File: src/rtl/bus_req_arbiter.sv
// Round-robin arbiter that queues one single-beat request per requester and
// drives it onto a shared bus. Each transaction ends with an ack or a timeout.
module bus_req_arbiter #(
    parameter int NREQ    = 4,
    parameter int DW      = 32,
    parameter int TIMEOUT = 15
)(
    input  logic                 clk,
    input  logic                 reset_l,
    input  logic [NREQ-1:0]      req_i,
    input  logic [NREQ*DW-1:0]   data_i,
    output logic [NREQ-1:0]      ack_o,
    output logic [NREQ-1:0]      err_o,
    output logic                 overrun_o,
    output logic                 bus_req,
    output logic [DW-1:0]        bus_data,
    input  logic                 bus_ack,
    output logic                 spurious_ack_o,
    output logic                 busy
);
    localparam int GW = $clog2(NREQ);

    typedef enum logic [1:0] {IDLE, ISSUE, WAIT} state_t;

    state_t                    r_state;
    logic [GW-1:0]             r_grant;
    logic [GW-1:0]             r_last;
    logic [7:0]                r_cnt;
    logic [NREQ-1:0]           r_pending;
    logic [NREQ-1:0][DW-1:0]   r_data;

    logic [GW-1:0]             w_next;
    logic [GW-1:0]             w_idx;
    logic                      w_any;
    logic                      w_tmo;
    logic                      w_done;
    logic [NREQ-1:0]           w_clr;
    logic [NREQ-1:0]           w_ovr;

    // The wait counter holds completed WAIT cycles, so the last one is TIMEOUT-1.
    assign w_tmo  = (r_cnt == 8'(TIMEOUT - 1));
    assign w_done = (r_state == WAIT) && (bus_ack || w_tmo);

    for (genvar k = 0; k < NREQ; k++) begin : g_slot
        assign w_clr[k] = w_done && (r_grant == GW'(k));
        assign w_ovr[k] = req_i[k] && r_pending[k] && !w_clr[k];
    end

    // Round-robin pick: scan from farthest to nearest after last_grant so the nearest pending wins.
    always_comb begin : p_rr
        int t;
        t      = 0;
        w_any  = 1'b0;
        w_next = r_last;
        w_idx  = '0;
        for (int i = NREQ; i >= 1; i--) begin
            t = int'(r_last) + i;
            if (t >= NREQ) t = t - NREQ;
            w_idx = GW'(t);
            if (r_pending[w_idx]) begin
                w_any  = 1'b1;
                w_next = w_idx;
            end
        end
    end

    // Per-requester slots: a new request is taken when the slot is free or being released this cycle.
    always_ff @(posedge clk or negedge reset_l) begin
        if (!reset_l) begin
            r_pending <= '0;
            r_data    <= '0;
        end else begin
            for (int k = 0; k < NREQ; k++) begin
                if (req_i[k] && (!r_pending[k] || w_clr[k])) begin
                    r_pending[k] <= 1'b1;
                    r_data[k]    <= data_i[k*DW +: DW];
                end else if (w_clr[k]) begin
                    r_pending[k] <= 1'b0;
                end
            end
        end
    end

    // Transaction FSM with all bus-side and completion outputs registered.
    always_ff @(posedge clk or negedge reset_l) begin
        if (!reset_l) begin
            r_state        <= IDLE;
            r_grant        <= '0;
            r_last         <= GW'(NREQ - 1);
            r_cnt          <= '0;
            ack_o          <= '0;
            err_o          <= '0;
            overrun_o      <= 1'b0;
            bus_req        <= 1'b0;
            bus_data       <= '0;
            spurious_ack_o <= 1'b0;
            busy           <= 1'b0;
        end else begin
            ack_o          <= '0;
            err_o          <= '0;
            bus_req        <= 1'b0;
            spurious_ack_o <= 1'b0;
            overrun_o      <= |w_ovr;
            case (r_state)
                IDLE: begin
                    spurious_ack_o <= bus_ack;
                    if (w_any) begin
                        r_grant  <= w_next;
                        bus_data <= r_data[w_next];
                        busy     <= 1'b1;
                        r_state  <= ISSUE;
                    end
                end
                ISSUE: begin
                    spurious_ack_o <= bus_ack;
                    bus_req        <= 1'b1;
                    r_cnt          <= '0;
                    r_state        <= WAIT;
                end
                WAIT: begin
                    if (bus_ack) begin
                        ack_o[r_grant] <= 1'b1;
                    end else if (w_tmo) begin
                        err_o[r_grant] <= 1'b1;
                    end else begin
                        r_cnt <= r_cnt + 8'd1;
                    end
                    if (w_done) begin
                        r_last  <= r_grant;
                        busy    <= 1'b0;
                        r_state <= IDLE;
                    end
                end
                default: r_state <= IDLE;
            endcase
        end
    end
endmodule

File: config.mk
export PLATFORM = ihp-sg13g2
export DESIGN_NAME = bus_req_arbiter
export DESIGN_NICKNAME = d
export VERILOG_FILES = /design/src/rtl/bus_req_arbiter.sv
export SDC_FILE = /design/constraint.sdc
export NUM_CORES = 1
export LEC_CHECK = 0
export BUFFER_PORTS_ARGS = -buffer_cell sg13g2_buf_4
export CORE_AREA = 20 20 269 210
export CTS_BUF_LIST = sg13g2_buf_4 sg13g2_buf_8 sg13g2_buf_16
export DETAILED_ROUTE_END_ITERATION = 10
export DIE_AREA = 0 0 289 230
export SYNTH_ARGS = -nofsm -noshare
export SYNTH_HDL_FRONTEND = slang
export SYNTH_SLANG_ARGS = --single-unit
File: constraint.sdc
create_clock -name clk -period 1.7 [get_ports clk]
set_input_delay 0.17 -clock clk [delete_from_list [all_inputs] [get_ports clk]]
set_output_delay 0.17 -clock clk [all_outputs]
set_load 0.01 [all_outputs]
# Word level (Yosys, flattened, before mapping)

Index checks and enable logic that the tools add are counted.
Widths: inputs -> output; s select.

Register bits: 190
Bits of input ports: 135
Output and inout port bits: 44
Word-level logic and storage cells: 143

Add/sub/neg operators: 9
Order comparisons: 11
Eq/ne operators: 10
Mux-type cells: 48
Reduce and logical (&&, ||, !) cells: 46

Operators by type and width:

| cell                | number |
|---|---|
| $bmux 32 s2         | 1 |
| $mux 32             | 1 |
| $mux 1              | 21 |
| $mux 2              | 10 |
| $mux 4              | 5 |
| $logic_and 1x1->1   | 18 |
| $lt 2x3->1 const B  | 6 |
| $mux 8              | 2 |
| $pmux 8 s2          | 1 |
| $reduce_bool 2->1   | 6 |
| $ge 3x3->1 const B  | 3 |
| $add 8x1->8 const B | 1 |
| $bmux 1 s2          | 4 |
| $eq 8x4->1 const B  | 1 |
| $logic_not 1->1     | 8 |
| $ne 2x2->1 const B  | 4 |
| $sub 2x1->2 const B | 4 |
| $add 2x2->3 const B | 2 |
| $eq 2x2->1 const B  | 3 |
| $pmux 2 s3          | 1 |
| $reduce_and 2->1    | 3 |
| $reduce_and 3->1    | 2 |
| $logic_or 1x1->1    | 5 |
| $add 2x3->4 const B | 1 |
| 9 further kinds     | 11 |

# Longest topological paths before layout

Gate-level depths: netlist (run 1).

Depth in word-level cells: 11
Depth in mapped cells: 9
Depth with buffers taken out: 6

# Worst setup path before layout (run 1)

No wires, ideal clock.

Path type: flip-flop to flip-flop
Start: reg r_cnt[6]
End: reg r_data[33] (netlist name)
Setup time: 0.118 ns
Arrival: 1.125 ns
Required time: 1.582 ns
Slack: 0.457 ns
Stages on the path, launching flop included: 9
Buffers on the path: 2
Period minus slack after synthesis: 1.243 ns
Cells stage by stage: dfrbpq_1 -> nor4_2 -> and2_2 -> a22oi_1 -> buf_4 -> o21ai_1 -> nand2_2 -> buf_8 -> mux2_1

Word-level cells in the longest chain between the ends: 6

Ends and longest elaborated chain:

| item                           | line | source |
|---|---|---|
| start: declaration             | 28   | `logic [7:0] r_cnt;` |
| start signal: assignment       | 126  | `r_cnt <= r_cnt + 8'd1;` |
| $eq 8x4->1                     | 41   | `assign w_tmo = (r_cnt == 8'(TIMEOUT - 1));` |
| $logic_or 1x1->1               | 42   | `assign w_done = (r_state == WAIT) && (bus_ack \|\| w_tmo);` |
| $logic_and 1x1->1              | 42   |  |
| $logic_and 1x1->1              | 45   | `assign w_clr[k] = w_done && (r_grant == GW'(k));` |
| $logic_or 1x1->1               | 74   | `if (req_i[k] && (!r_pending[k] \|\| w_clr[k])) begin` |
| $logic_and 1x1->1              | 74   |  |
| end signal: indexed assignment | 76   | `r_data[k] <= data_i[k*DW +: DW];` |
| end: declaration               | 30   | `logic [NREQ-1:0][DW-1:0] r_data;` |

No other way between the ends.
A chain may end at the register's enable or synchronous reset.

# Final worst setup path (run 1)

Start: reg r_state[1]
End: reg r_data[122] (netlist name)

Word-level cells in the longest chain between the ends: 5

Ends and longest elaborated chain:

| item                     | line | source |
|---|---|---|
| start: declaration       | 25   | `state_t r_state;` |
| start signal: assignment | 87   | `r_state <= IDLE;` |
| start signal: assignment | 111  | `r_state <= ISSUE;` |
| start signal: assignment | 118  | `r_state <= WAIT;` |
| $eq 2x2->1               | 42   |  |
| $logic_and 1x1->1        | 42   |  |
| $logic_and 1x1->1        | 45   |  |
| $logic_or 1x1->1         | 74   |  |
| $logic_and 1x1->1        | 74   |  |

No other way between the ends.

==> qor.yml, run 1 <==
outcome: "finished, violations left"
violations: "max-fanout violations"
final.fill_count: 2505
crit_fanout: 8
synthSimpleGateAreaFrac: 0.0626
timing.critical_path.slowest_cell_delay_ns: 0.27
fp.dieW_um: 289
clockRootBuffer: "buf_8"
finClkSkew_ns: 0.00693
rr_endpoint: "r_data[122]"
vias_per_cell: 5.83
antenna_violations_before_repair: 0
utilization: 0.472
gp_congestion: 0.560
grt_pass1_wl_um: 52100
syn_avg_cell_area_um2: 23.7
totalWireLength_um: 35200
ctsResizeCount: 0
final_routed_wire_length_divided_by_cell_count_um: 33.4
ys_top_cells_by_area: "dfrbpq_1, mux2_1, a22oi_1, o21ai_1, and2_1"
synthesis.area_um2: 15100
global_router_s_overall_resource_usage: 0.0695
final_min_period_over_clock_period: 0.932
crit_path_cell_trace: "inv_2 > nor2_2 > a22oi_1 > o21ai_1 > nand2_2 > buf_2 > buf_1 > mux2_1"
critPathLaunch: "r_state[1]"
synth_largest_area_cell: "dfrbpq_1"
post_synth_num_cell_types: 31
grt_setup_unrepaired: "no"
clkTransAtPathRegs_ns: 0.03
synth_comb_area_leader: "multiplexers"
cts_made_buffers: 49
ys_seq_area_frac: 0.616
worstHoldPathType: "input pin to async pin"
cts_sinks: 190
critical_path_required_ns: 1.95
synthXorXnorAreaFrac: 0.00192
globalRouteOverflowTotal: 0
pins_over_their_fanout_limit: 1
max-slew-margin-rel: 0.853
synth_compound_gate_area_share: 0.0799
buffer_ports.inserted: 178
finalCriticalPeriod_ns: 1.58
cap_viol_max_count: 0
detailroute.via_count: 6138
worstPathArrival_ns: 1.83
synth_mux_area_frac: 0.197
fin_tns_setup_ns: 0
design_area_um2: 21700
worst_hold_slack_ns: 0.222
design.portCount: 179
power.ir.vdd_worst_mv: 7.92
place_hpwl_um: 26400
tritoncts: "built"
fp.coreArea_um2: 46100
initialDrtViolationCount: 239
die_y_um: 230
clk-insertion-delay-late_ns: 0.37
yosys_register_bits: 190
dieArea_um2: 66500
first_global_vias: 7100
area_delta_synth_final_pct: 43.6
p_per_area_nw_per_um2: 857
reg2regPathDepth: 8
num_antenna_cells: 0
register_area_um2: 9310
syn-num-nets: 772
timing.setup.critical_path_class: "register to register"
report.final.setup_viol: 0
firstDrtPassIters: 4
drive_above_1_share: 0.250
cp_max_stage_cell: "dfrbpq_1"
initial_core_util: 0.328
placed_area_um2: 18000
timing.fmax_mhz: 631
wl_metal4_um: 122
r2r_start: "r_state[1]"
grt_max_degree: 17
multi_input_area_um2: 5160
leakagePower_uw: 1.74
yosys_warnings: 1
cts-htree-levels: 5
drt-metal2-wl_um: 18000
cp-start-kind: "register"
drt.antenna.violating_nets: 0
num_tap_cells: 0
layout.nets: 1188
ctsLongestPathBuffers: 3
postSynthCellCount: 637
residual_drc_count: 0
timing.reg2reg.setup_slack_ns: 0.12
final_cell_mix: "dfrbpq_1, buf_4, mux2_1"
finalHoldViolCount: 0
critical_path.endpoint_type: "register"
floorplan.rows: 49
leading_register_cell_type_out_of_synthesis: "dfrbpq_1"
netlist.area_leader.share: 0.616
slew_viol_final: 0
timing_worst_slew_pin_value_ns: 0.369
metal3RoutedLength_um: 17000
[what timing repair did]
item	in CTS	in global routing
hold endpoints to repair	133	0
setup buffers	0	4
hold buffers	133	0
setup endpoints to repair	0	30
[layer usage]
layer / part of all wire / GRT usage
Metal2: 0.51 / 0.159
Metal3: 0.48 / 0.123
Metal4: 0.0035 / 0
Metal5: 0 / 0
[Yosys cell counts (5+ instances only)]
| library cell | count |
|---|---|
| dfrbpq_1 | 190 |
| mux2_1 | 164 |
| a22oi_1 | 64 |
| o21ai_1 | 45 |
| and2_1 | 37 |
| nor2_1 | 20 |
| buf_1 | 17 |
| nand2_1 | 16 |
| buf_8 | 13 |
| buf_2 | 11 |
| inv_1 | 9 |
| a21oi_1 | 6 |
| nand2b_1 | 5 |
[kinds of logic (layout without fill, tap and decap cells)]
| logic type | count (synthesis) | after routing |
|---|---|---|
| flip-flops | 190 | 190 |
| buffers and inverters | 56 | 472 |
| AO/OA/AOI/OAI | 119 | 119 |
| AND/OR/NAND/NOR | 106 | 106 |
| multiplexers | 164 | 164 |
| XOR/XNOR | 2 | 2 |
[metrics by stage]
stage / setup slack (ns) / power (uW) / std cells
finish: 0.115 / 18600 / 1053
global route: 0.0242 / 19500 / 1053
CTS: 0.0557 / 18700 / 1049
detailed placement: 0.0644 / 14300 / 865
global placement: 0.134 / 14300 / 865
floorplan: 0.457 / 12500 / 637
[worst max-delay path by stage]
stage | slack, ns | cells past startpoint | endpoint
after floorplan | 0.46 | 8 | r_data[33]
after detailed placement | 0.06 | 8 | r_data[114]
after global routing | 0.02 | 8 | bus_data[10]
final | 0.12 | 8 | r_data[122]
after CTS | 0.06 | 8 | r_data[113]
after global placement | 0.13 | 8 | r_data[109]
[report_power, final]
group,internal [uW],switching [uW]
registers,8780,723
logic,2820,2100
clock network,2800,1400
[critical path, delay by kind of cell, from the launching register on]
family                 cells  cell delay, ns
flip-flops                 1            0.27
AO/OA/AOI/OAI              2            0.39
AND/OR/NAND/NOR            2            0.19
buffers and inverters      3            0.44
multiplexers               1            0.17
[registers in the layout, indices dropped and copies added (netlist names)]
| register | cells |
|---|---|
| r_cnt | 8 |
| r_last | 2 |
| err_o | 4 |
| overrun_o | 1 |
| r_pending | 4 |
| bus_req | 1 |
| ack_o | 4 |
| r_grant | 2 |
| busy | 1 |
| r_data | 128 |
| bus_data | 32 |
| r_state | 2 |
| spurious_ack_o | 1 |
[area by class of cell]
cell class / count / area share
clock buffer: 49 / 0.0693
clock inverter: 2 / 0.000501
inverter: 11 / 0.00292
multi-input combinational: 391 / 0.238
sequential: 190 / 0.429
timing repair buffer: 410 / 0.261
No activity file was read; power rests on OpenSTA's default activity.
==> inputs of run 2 (changes only) <==
Settings changed: ABC_AREA set to 1, CORE_AREA 20 20 269 210 to 20 20 221 174, DIE_AREA 0 0 289 230 to 0 0 241 194, PLACE_DENSITY set to 0.81.
==> run 2 against run 1 <==
Against the previous run: the run still ends with max-fanout violations unresolved; global-route usage up 4.5 points; critical path depth up 5; sequential share of layout area down 2.8 points; largest power group unchanged; count of clock-buffer cells in the layout unchanged; via count up 39%; register-to-register slack about the same; synthesized area up 10%.
==> qor.yml, run 2 <==
fin_tns_setup_ns: 0  # unchanged
outcome: "finished, violations left"
metal3RoutedLength_um: 18100  # +6.2%
place_hpwl_um: 28900  # +9.5%
drt.antenna.violating_nets: 0  # unchanged
gp_congestion: 0.541  # -3.5%
report.final.setup_viol: 0  # unchanged
wl_metal4_um: 1580  # +1200%
largest_register_ffs: 128  # unchanged
postSynthCellCount: 1061  # +67%
syn-num-nets: 1196  # +55%
pins_over_their_fanout_limit: 1  # unchanged
finClkSkew_ns: 0.0225  # +0.0156 ns
timing.setup.critical_path_class: "register to register"
slew_viol_final: 0  # unchanged
synthTopCellsByCount: "nand2_1, dfrbpq_1, inv_1"
cap_viol_max_count: 0  # unchanged
yosys_register_bits: 190  # unchanged
dieArea_um2: 46800  # -30%
final_common_cell: "nand2_1"
fp.coreArea_um2: 30300  # -34%
yosys_warnings: 1  # unchanged
cts-htree-levels: 5  # unchanged
violations: "max-fanout violations"
r2r_start: "r_last[0]"
synth_largest_area_cell: "dfrbpq_1"
cts_made_buffers: 49  # unchanged
finalHoldViolCount: 0  # unchanged
critPathLaunch: "r_last[0]"
num_tap_cells: 0  # unchanged
timing_worst_slew_pin_value_ns: 0.257  # -0.112 ns
clk-insertion-delay-late_ns: 0.39  # +0.02 ns
final_min_period_over_clock_period: 0.937  # +0.00440
clkTransAtPathRegs_ns: 0.03  # about the same
finalCriticalPeriod_ns: 1.59  # +0.00748 ns
detailroute.via_count: 8516  # +39%
placed_area_um2: 19400  # +7.8%
first_global_vias: 8612  # +21%
initial_core_util: 0.550  # +0.222
ctsLongestPathBuffers: 3  # unchanged
design_area_um2: 23200  # +7.0%
worst_hold_slack_ns: 0.0929  # -0.129 ns
floorplan.rows: 40  # -18%
worst_slack_ns: 0.108  # -0.00748 ns
area_delta_synth_final_pct: 39.2
grt_setup_unrepaired: "yes"
critical_path_required_ns: 1.95  # about the same
max-slew-margin-rel: 0.898  # +0.0449
power.ir.vdd_worst_mv: 41.4  # +420%
totalWireLength_um: 40900  # +16%
synthesis.area_um2: 16700  # +10%
timing.fmax_mhz: 628  # -0.47%
p_per_area_nw_per_um2: 932  # +8.7%
globalRouteOverflowTotal: 0  # unchanged
worstHoldPathType: "input pin to register"
layout.nets: 1638  # +38%
antenna_violations_before_repair: 0  # unchanged
firstDrtPassIters: 4  # unchanged
fp.dieW_um: 241  # -17%
timing.hold.worst.start: "req_i[3]"
clockRootBuffer: "buf_8"
p_total_uw: 21600  # +16%
ys_top_cells_by_area: "dfrbpq_1, nand2_1, nand3_1, o21ai_1, inv_1"
buffer_ports.inserted: 178  # unchanged
worstPathArrival_ns: 1.84  # about the same
synthMostInstantiatedCell: "nand2_1"
post_synth_num_cell_types: 28  # -9.7%
crit_fanout: 8  # unchanged
cp-start-kind: "register"
leakagePower_uw: 0.679  # -61%
grt_pass1_wl_um: 60600  # +16%
residual_drc_count: 0  # unchanged
final_cell_mix: "nand2_1, dfrbpq_1, buf_4"
design.portCount: 179  # unchanged
leading_register_cell_type_out_of_synthesis: "dfrbpq_1"
ys_seq_area_frac: 0.557  # -0.0582
num_antenna_cells: 0  # unchanged
cts_sinks: 190  # unchanged
tritoncts: "built"
regMostFlops: "r_data"
leading_registers_by_flop_count: "r_data: 128 flops, bus_data: 32 flops, r_cnt: 8 flops"
drive_above_1_share: 0.200  # -0.0502
final_routed_wire_length_divided_by_cell_count_um: 27.2  # -19%
die_y_um: 194  # -16%
drt-metal2-wl_um: 21200  # +18%
grt_max_degree: 17  # unchanged
initialDrtViolationCount: 517  # +120%
vias_per_cell: 5.67  # -2.8%
syn_avg_cell_area_um2: 15.7  # -34%
global_router_s_overall_resource_usage: 0.115  # +0.0451
critical_path.endpoint_type: "register"
dp_worst_setup_slack_ns: 0.00638  # -0.0581 ns
netlist.area_leader.share: 0.557  # -0.0582
final.fill_count: 1176  # -53%
## run 2: cell count changes after synthesis, sizes merged, moves of 62 or more
cell and delta:
nand2 +194, mux2 -164, inv +144, nand3 +110, nand2b +75, a22oi -62
## run 2: logic make-up (layout without fill, tap and decap cells)
group                  count (synthesis)  count (layout)  synth area share
buffers and inverters                213             655             0.112
AO/OA/AOI/OAI                        158             158            0.0863
flip-flops                           190             190             0.557
XOR/XNOR                               2               2           0.00174
AND/OR/NAND/NOR                      498             498             0.243
## run 2: through the flow
| step | util | instances |
|---|---|---|
| final | 0.766 | 1503 |
| after detailed placement | 0.640 | 1316 |
| after global routing | 0.766 | 1503 |
| after floorplan | - | 1061 |
| after CTS | 0.761 | 1499 |
| after global placement | 0.640 | 1316 |
## run 2: worst max-delay path, stage by stage, from the launching register on
cell and delay [ns]:
dfrbpq_2 0.27, xor2_1 0.18, nand2_1 0.07, nand2_1 0.05, nand2_1 0.07, nand3_1 0.10
buf_8 0.11, buf_4 0.11, buf_8 0.09, nand3_1 0.14, nand3_1 0.08, nand2_1 0.05
nand2_1 0.05, nand2_2 0.09
## run 2: cell type report
cell class / count / area (um2) / area share
Clock buffer: 49 / 1500 / 0.0647
Sequential cell: 190 / 9310 / 0.401
Timing Repair Buffer: 449 / 5960 / 0.256
Multi-Input combinational cell: 658 / 5570 / 0.240
Inverter: 155 / 885 / 0.0381
Clock inverter: 2 / 10.9 / 0.000469
## run 2: final timing paths
check | cells past startpoint | to | slack, ns
min in group asynchronous | 2 | r_data[82] | 0.13
max in group asynchronous | 4 | bus_data[23] | 1.08
max reg2reg | 13 | bus_data[21] | 0.11
min | 4 | r_pending[3] | 0.09
min reg2reg | 2 | r_data[61] | 0.29
max | 13 | bus_data[21] | 0.11
## run 2: timing repair
item / CTS / global route
setup buffers: 0 / 3
gates resized for setup: 0 / 33
setup endpoints to repair: 0 / 75
endpoints found under the hold margin: 131 / 1
hold buffers: 132 / 1
## run 2: power breakdown
group	total [uW]	internal [uW]	switching [uW]
Combinational	7960	3420	4540
Clock	4220	2800	1420
Sequential	9470	8770	708
## run 2: layer usage
| metal | global-route usage | share of wire | vias up |
|---|---|---|---|
| Metal5 | 0 | 0.00020 | - |
| Metal3 | 0.182 | 0.44 | 270 |
| Metal2 | 0.288 | 0.52 | 3873 |
| Metal4 | 0.000768 | 0.039 | 2 |
| Metal1 | - | - | 4371 |
==> inputs of run 3 (changes only) <==
Settings changed: CORE_AREA 20 20 221 174 to 20 20 225 177, DIE_AREA 0 0 241 194 to 0 0 245 197, PLACE_DENSITY 0.81 to 0.78.
==> run 3 against run 2 <==
Against the previous run: first-iteration DRC count is 13% lower; clock skew down 0.014 ns; design area decreased by 0.41%; sequential cell count unchanged; the flow still finishes with violations (max-fanout violations); setup slack better by 0.021 ns.
==> qor.yml, run 3 (synthesis gave the netlist of run 2 again) <==
outcome: "finished, violations left"
violations: "max-fanout violations"
globalRouteOverflowTotal: 0  # unchanged
crit_fanout: 8  # unchanged
cts-htree-levels: 5  # unchanged
finalCriticalPeriod_ns: 1.57  # -0.0211 ns
power.ir.vdd_worst_mv: 13.5  # -67%
fp.dieW_um: 245  # +1.7%
final_min_period_over_clock_period: 0.924  # -0.0124
tritoncts: "built"
timing_worst_slew_pin_value_ns: 0.249  # -0.00732 ns
cap_viol_max_count: 0  # unchanged
vias_per_cell: 5.59  # -1.4%
final.fill_count: 1232  # +4.8%
initial_core_util: 0.540  # -0.0103
timing.reg2reg.setup_slack_ns: 0.13  # +0.02 ns
first_global_vias: 8659  # +0.55%
buffer_ports.inserted: 178  # unchanged
timing.fmax_mhz: 637  # +1.3%
drive_above_1_share: 0.191  # -0.00855
dieArea_um2: 48300  # +3.2%
fin_tns_setup_ns: 0  # unchanged
cts_sinks: 190  # unchanged
grt_pass1_wl_um: 59200  # -2.2%
final_routed_wire_length_divided_by_cell_count_um: 26.0  # -4.4%
finalHoldViolCount: 0  # unchanged
critical_path_required_ns: 1.95  # about the same
pins_over_their_fanout_limit: 1  # unchanged
drt.antenna.violating_nets: 0  # unchanged
ctsLongestPathBuffers: 3  # unchanged
layout.nets: 1632  # -0.37%
area_delta_synth_final_pct: 38.6
final_cell_mix: "nand2_1, dfrbpq_1, buf_4"
clkTransAtPathRegs_ns: 0.03  # about the same
num_tap_cells: 0  # unchanged
residual_drc_count: 0  # unchanged
clockRootBuffer: "buf_8"
finClkSkew_ns: 0.00800  # -0.0145 ns
clock_power_share: 0.196  # about the same
grt_max_degree: 17  # unchanged
report.final.setup_viol: 0  # unchanged
max-slew-margin-rel: 0.901  # +0.00292
worstHoldPathType: "input pin to register"
slew_viol_final: 0  # unchanged
grt_setup_unrepaired: "no"
p_per_area_nw_per_um2: 921  # -1.2%
worst_slack_ns: 0.129  # +0.0211 ns
dp_worst_setup_slack_ns: 0.0114  # +0.00498 ns
utilization: 0.748  # -0.0175
floorplan.rows: 40  # unchanged
global_router_s_overall_resource_usage: 0.106  # -0.00822
gp_congestion: 0.549  # +1.6%
leading_registers_by_flop_count: "r_data: 128 flops, bus_data: 32 flops, r_cnt: 8 flops"
totalWireLength_um: 38900  # -4.8%
sequentialPowerShare: 0.442  # +0.004
antenna_violations_before_repair: 0  # unchanged
cts_made_buffers: 49  # unchanged
die_y_um: 197  # +1.5%
firstDrtPassIters: 5  # +1
num_antenna_cells: 0  # unchanged
netSwitchingFraction: 0.302  # -0.00568
clk-insertion-delay-late_ns: 0.37  # -0.02 ns
power_report.internal_total_uw: 14900  # -0.79%
power.net_switching_uw: 6440  # -3.4%
detailroute.via_count: 8364  # -1.8%
design.portCount: 179  # unchanged
worstPathArrival_ns: 1.82  # -0.02 ns
critical_path.endpoint_type: "register"
initialDrtViolationCount: 452  # -13%
place_hpwl_um: 28700  # -0.83%
cp-start-kind: "register"
regMostFlops: "r_data"
leakagePower_uw: 0.721  # +6.3%
final_common_cell: "nand2_1"
fp.coreArea_um2: 30900  # +1.9%
timing.setup.critical_path_class: "register to register"
combPwrFrac: 0.362  # -0.006
largest_register_ffs: 128  # unchanged
==> run 3: changes by cell type in the layout (fill, tap and decap cells not counted), sizes merged <==
cell,delta
dlygate4sd3,-2
buf,-4
==> run 3: through the flow <==
| stage | hold WS [ns] | cell area (um2) | std cells | power, uW |
|---|---|---|---|---|
| floorplan | 0.260 | 16700 | 1061 | 14700 |
| global placement | 0.274 | 19500 | 1314 | 16500 |
| detailed placement | 0.279 | 19500 | 1314 | 16700 |
| CTS | 0.00189 | 23100 | 1496 | 21100 |
| global route | 0.00767 | 23100 | 1497 | 22400 |
| finish | 0.0135 | 23100 | 1497 | 21300 |
==> run 3: what timing repair did <==
item	in CTS	in global routing
resized for setup	0	4
endpoints found under the hold margin	133	0
endpoints found under the setup margin	0	55
setup buffers	0	1
hold buffers	131	0
==> run 3: path summary, 6_finish.rpt <==
kind                       startpoint      endpoint  depth (start not counted)
max                         r_last[0]  bus_data[22]                         15
min                        data_i[69]    r_data[69]                          3
max reg2reg                 r_last[0]  bus_data[22]                         15
min reg2reg                r_data[93]    r_data[93]                          2
max in group asynchronous     reset_l   bus_data[0]                          5
min in group asynchronous     reset_l    r_data[72]                          2
==> run 3: worst max-delay path: stages, from the launching register on <==
cell	delay, ns
dfrbpq_2	0.26
nand2_1	0.12
nand2_2	0.07
inv_2	0.03
nor2_1	0.11
nor2_2	0.07
nand2_1	0.05
nand2_2	0.07
nand2_2	0.06
buf_8	0.10
buf_1	0.16
nand2b_1	0.11
nand3_1	0.07
nand2_1	0.07
nand2_1	0.04
nand2_1	0.06
==> run 3: power groups by stage <==
| stage | clock, uW | combinational (uW) | sequential, uW |
|---|---|---|---|
| 6_report | 4170 | 7720 | 9420 |
| 5_1_grt | 4370 | 8490 | 9540 |
| 4_1_cts | 4170 | 7560 | 9400 |
| 3_5_place_dp | 0 | 7280 | 9440 |
| 3_3_place_gp | 0 | 7110 | 9430 |
| 2_1_floorplan | 0 | 5440 | 9270 |
==> run 3: final cells by class <==
| cell class | count | area (um2) | share of cell area |
|---|---|---|---|
| multi-input combinational | 658 | 5530 | 0.239 |
| clock inverter | 2 | 10.9 | 0.000470 |
| timing repair buffer | 443 | 5890 | 0.255 |
| sequential | 190 | 9310 | 0.402 |
| clock buffer | 49 | 1500 | 0.0650 |
| inverter | 155 | 885 | 0.0383 |
==> run 3: routing by layer <==
metal / wire, um / GRT usage
Metal3: 17700 / 0.176
Metal4: 1070 / 0.00109
Metal2: 20100 / 0.258
Metal5: 14 / 0
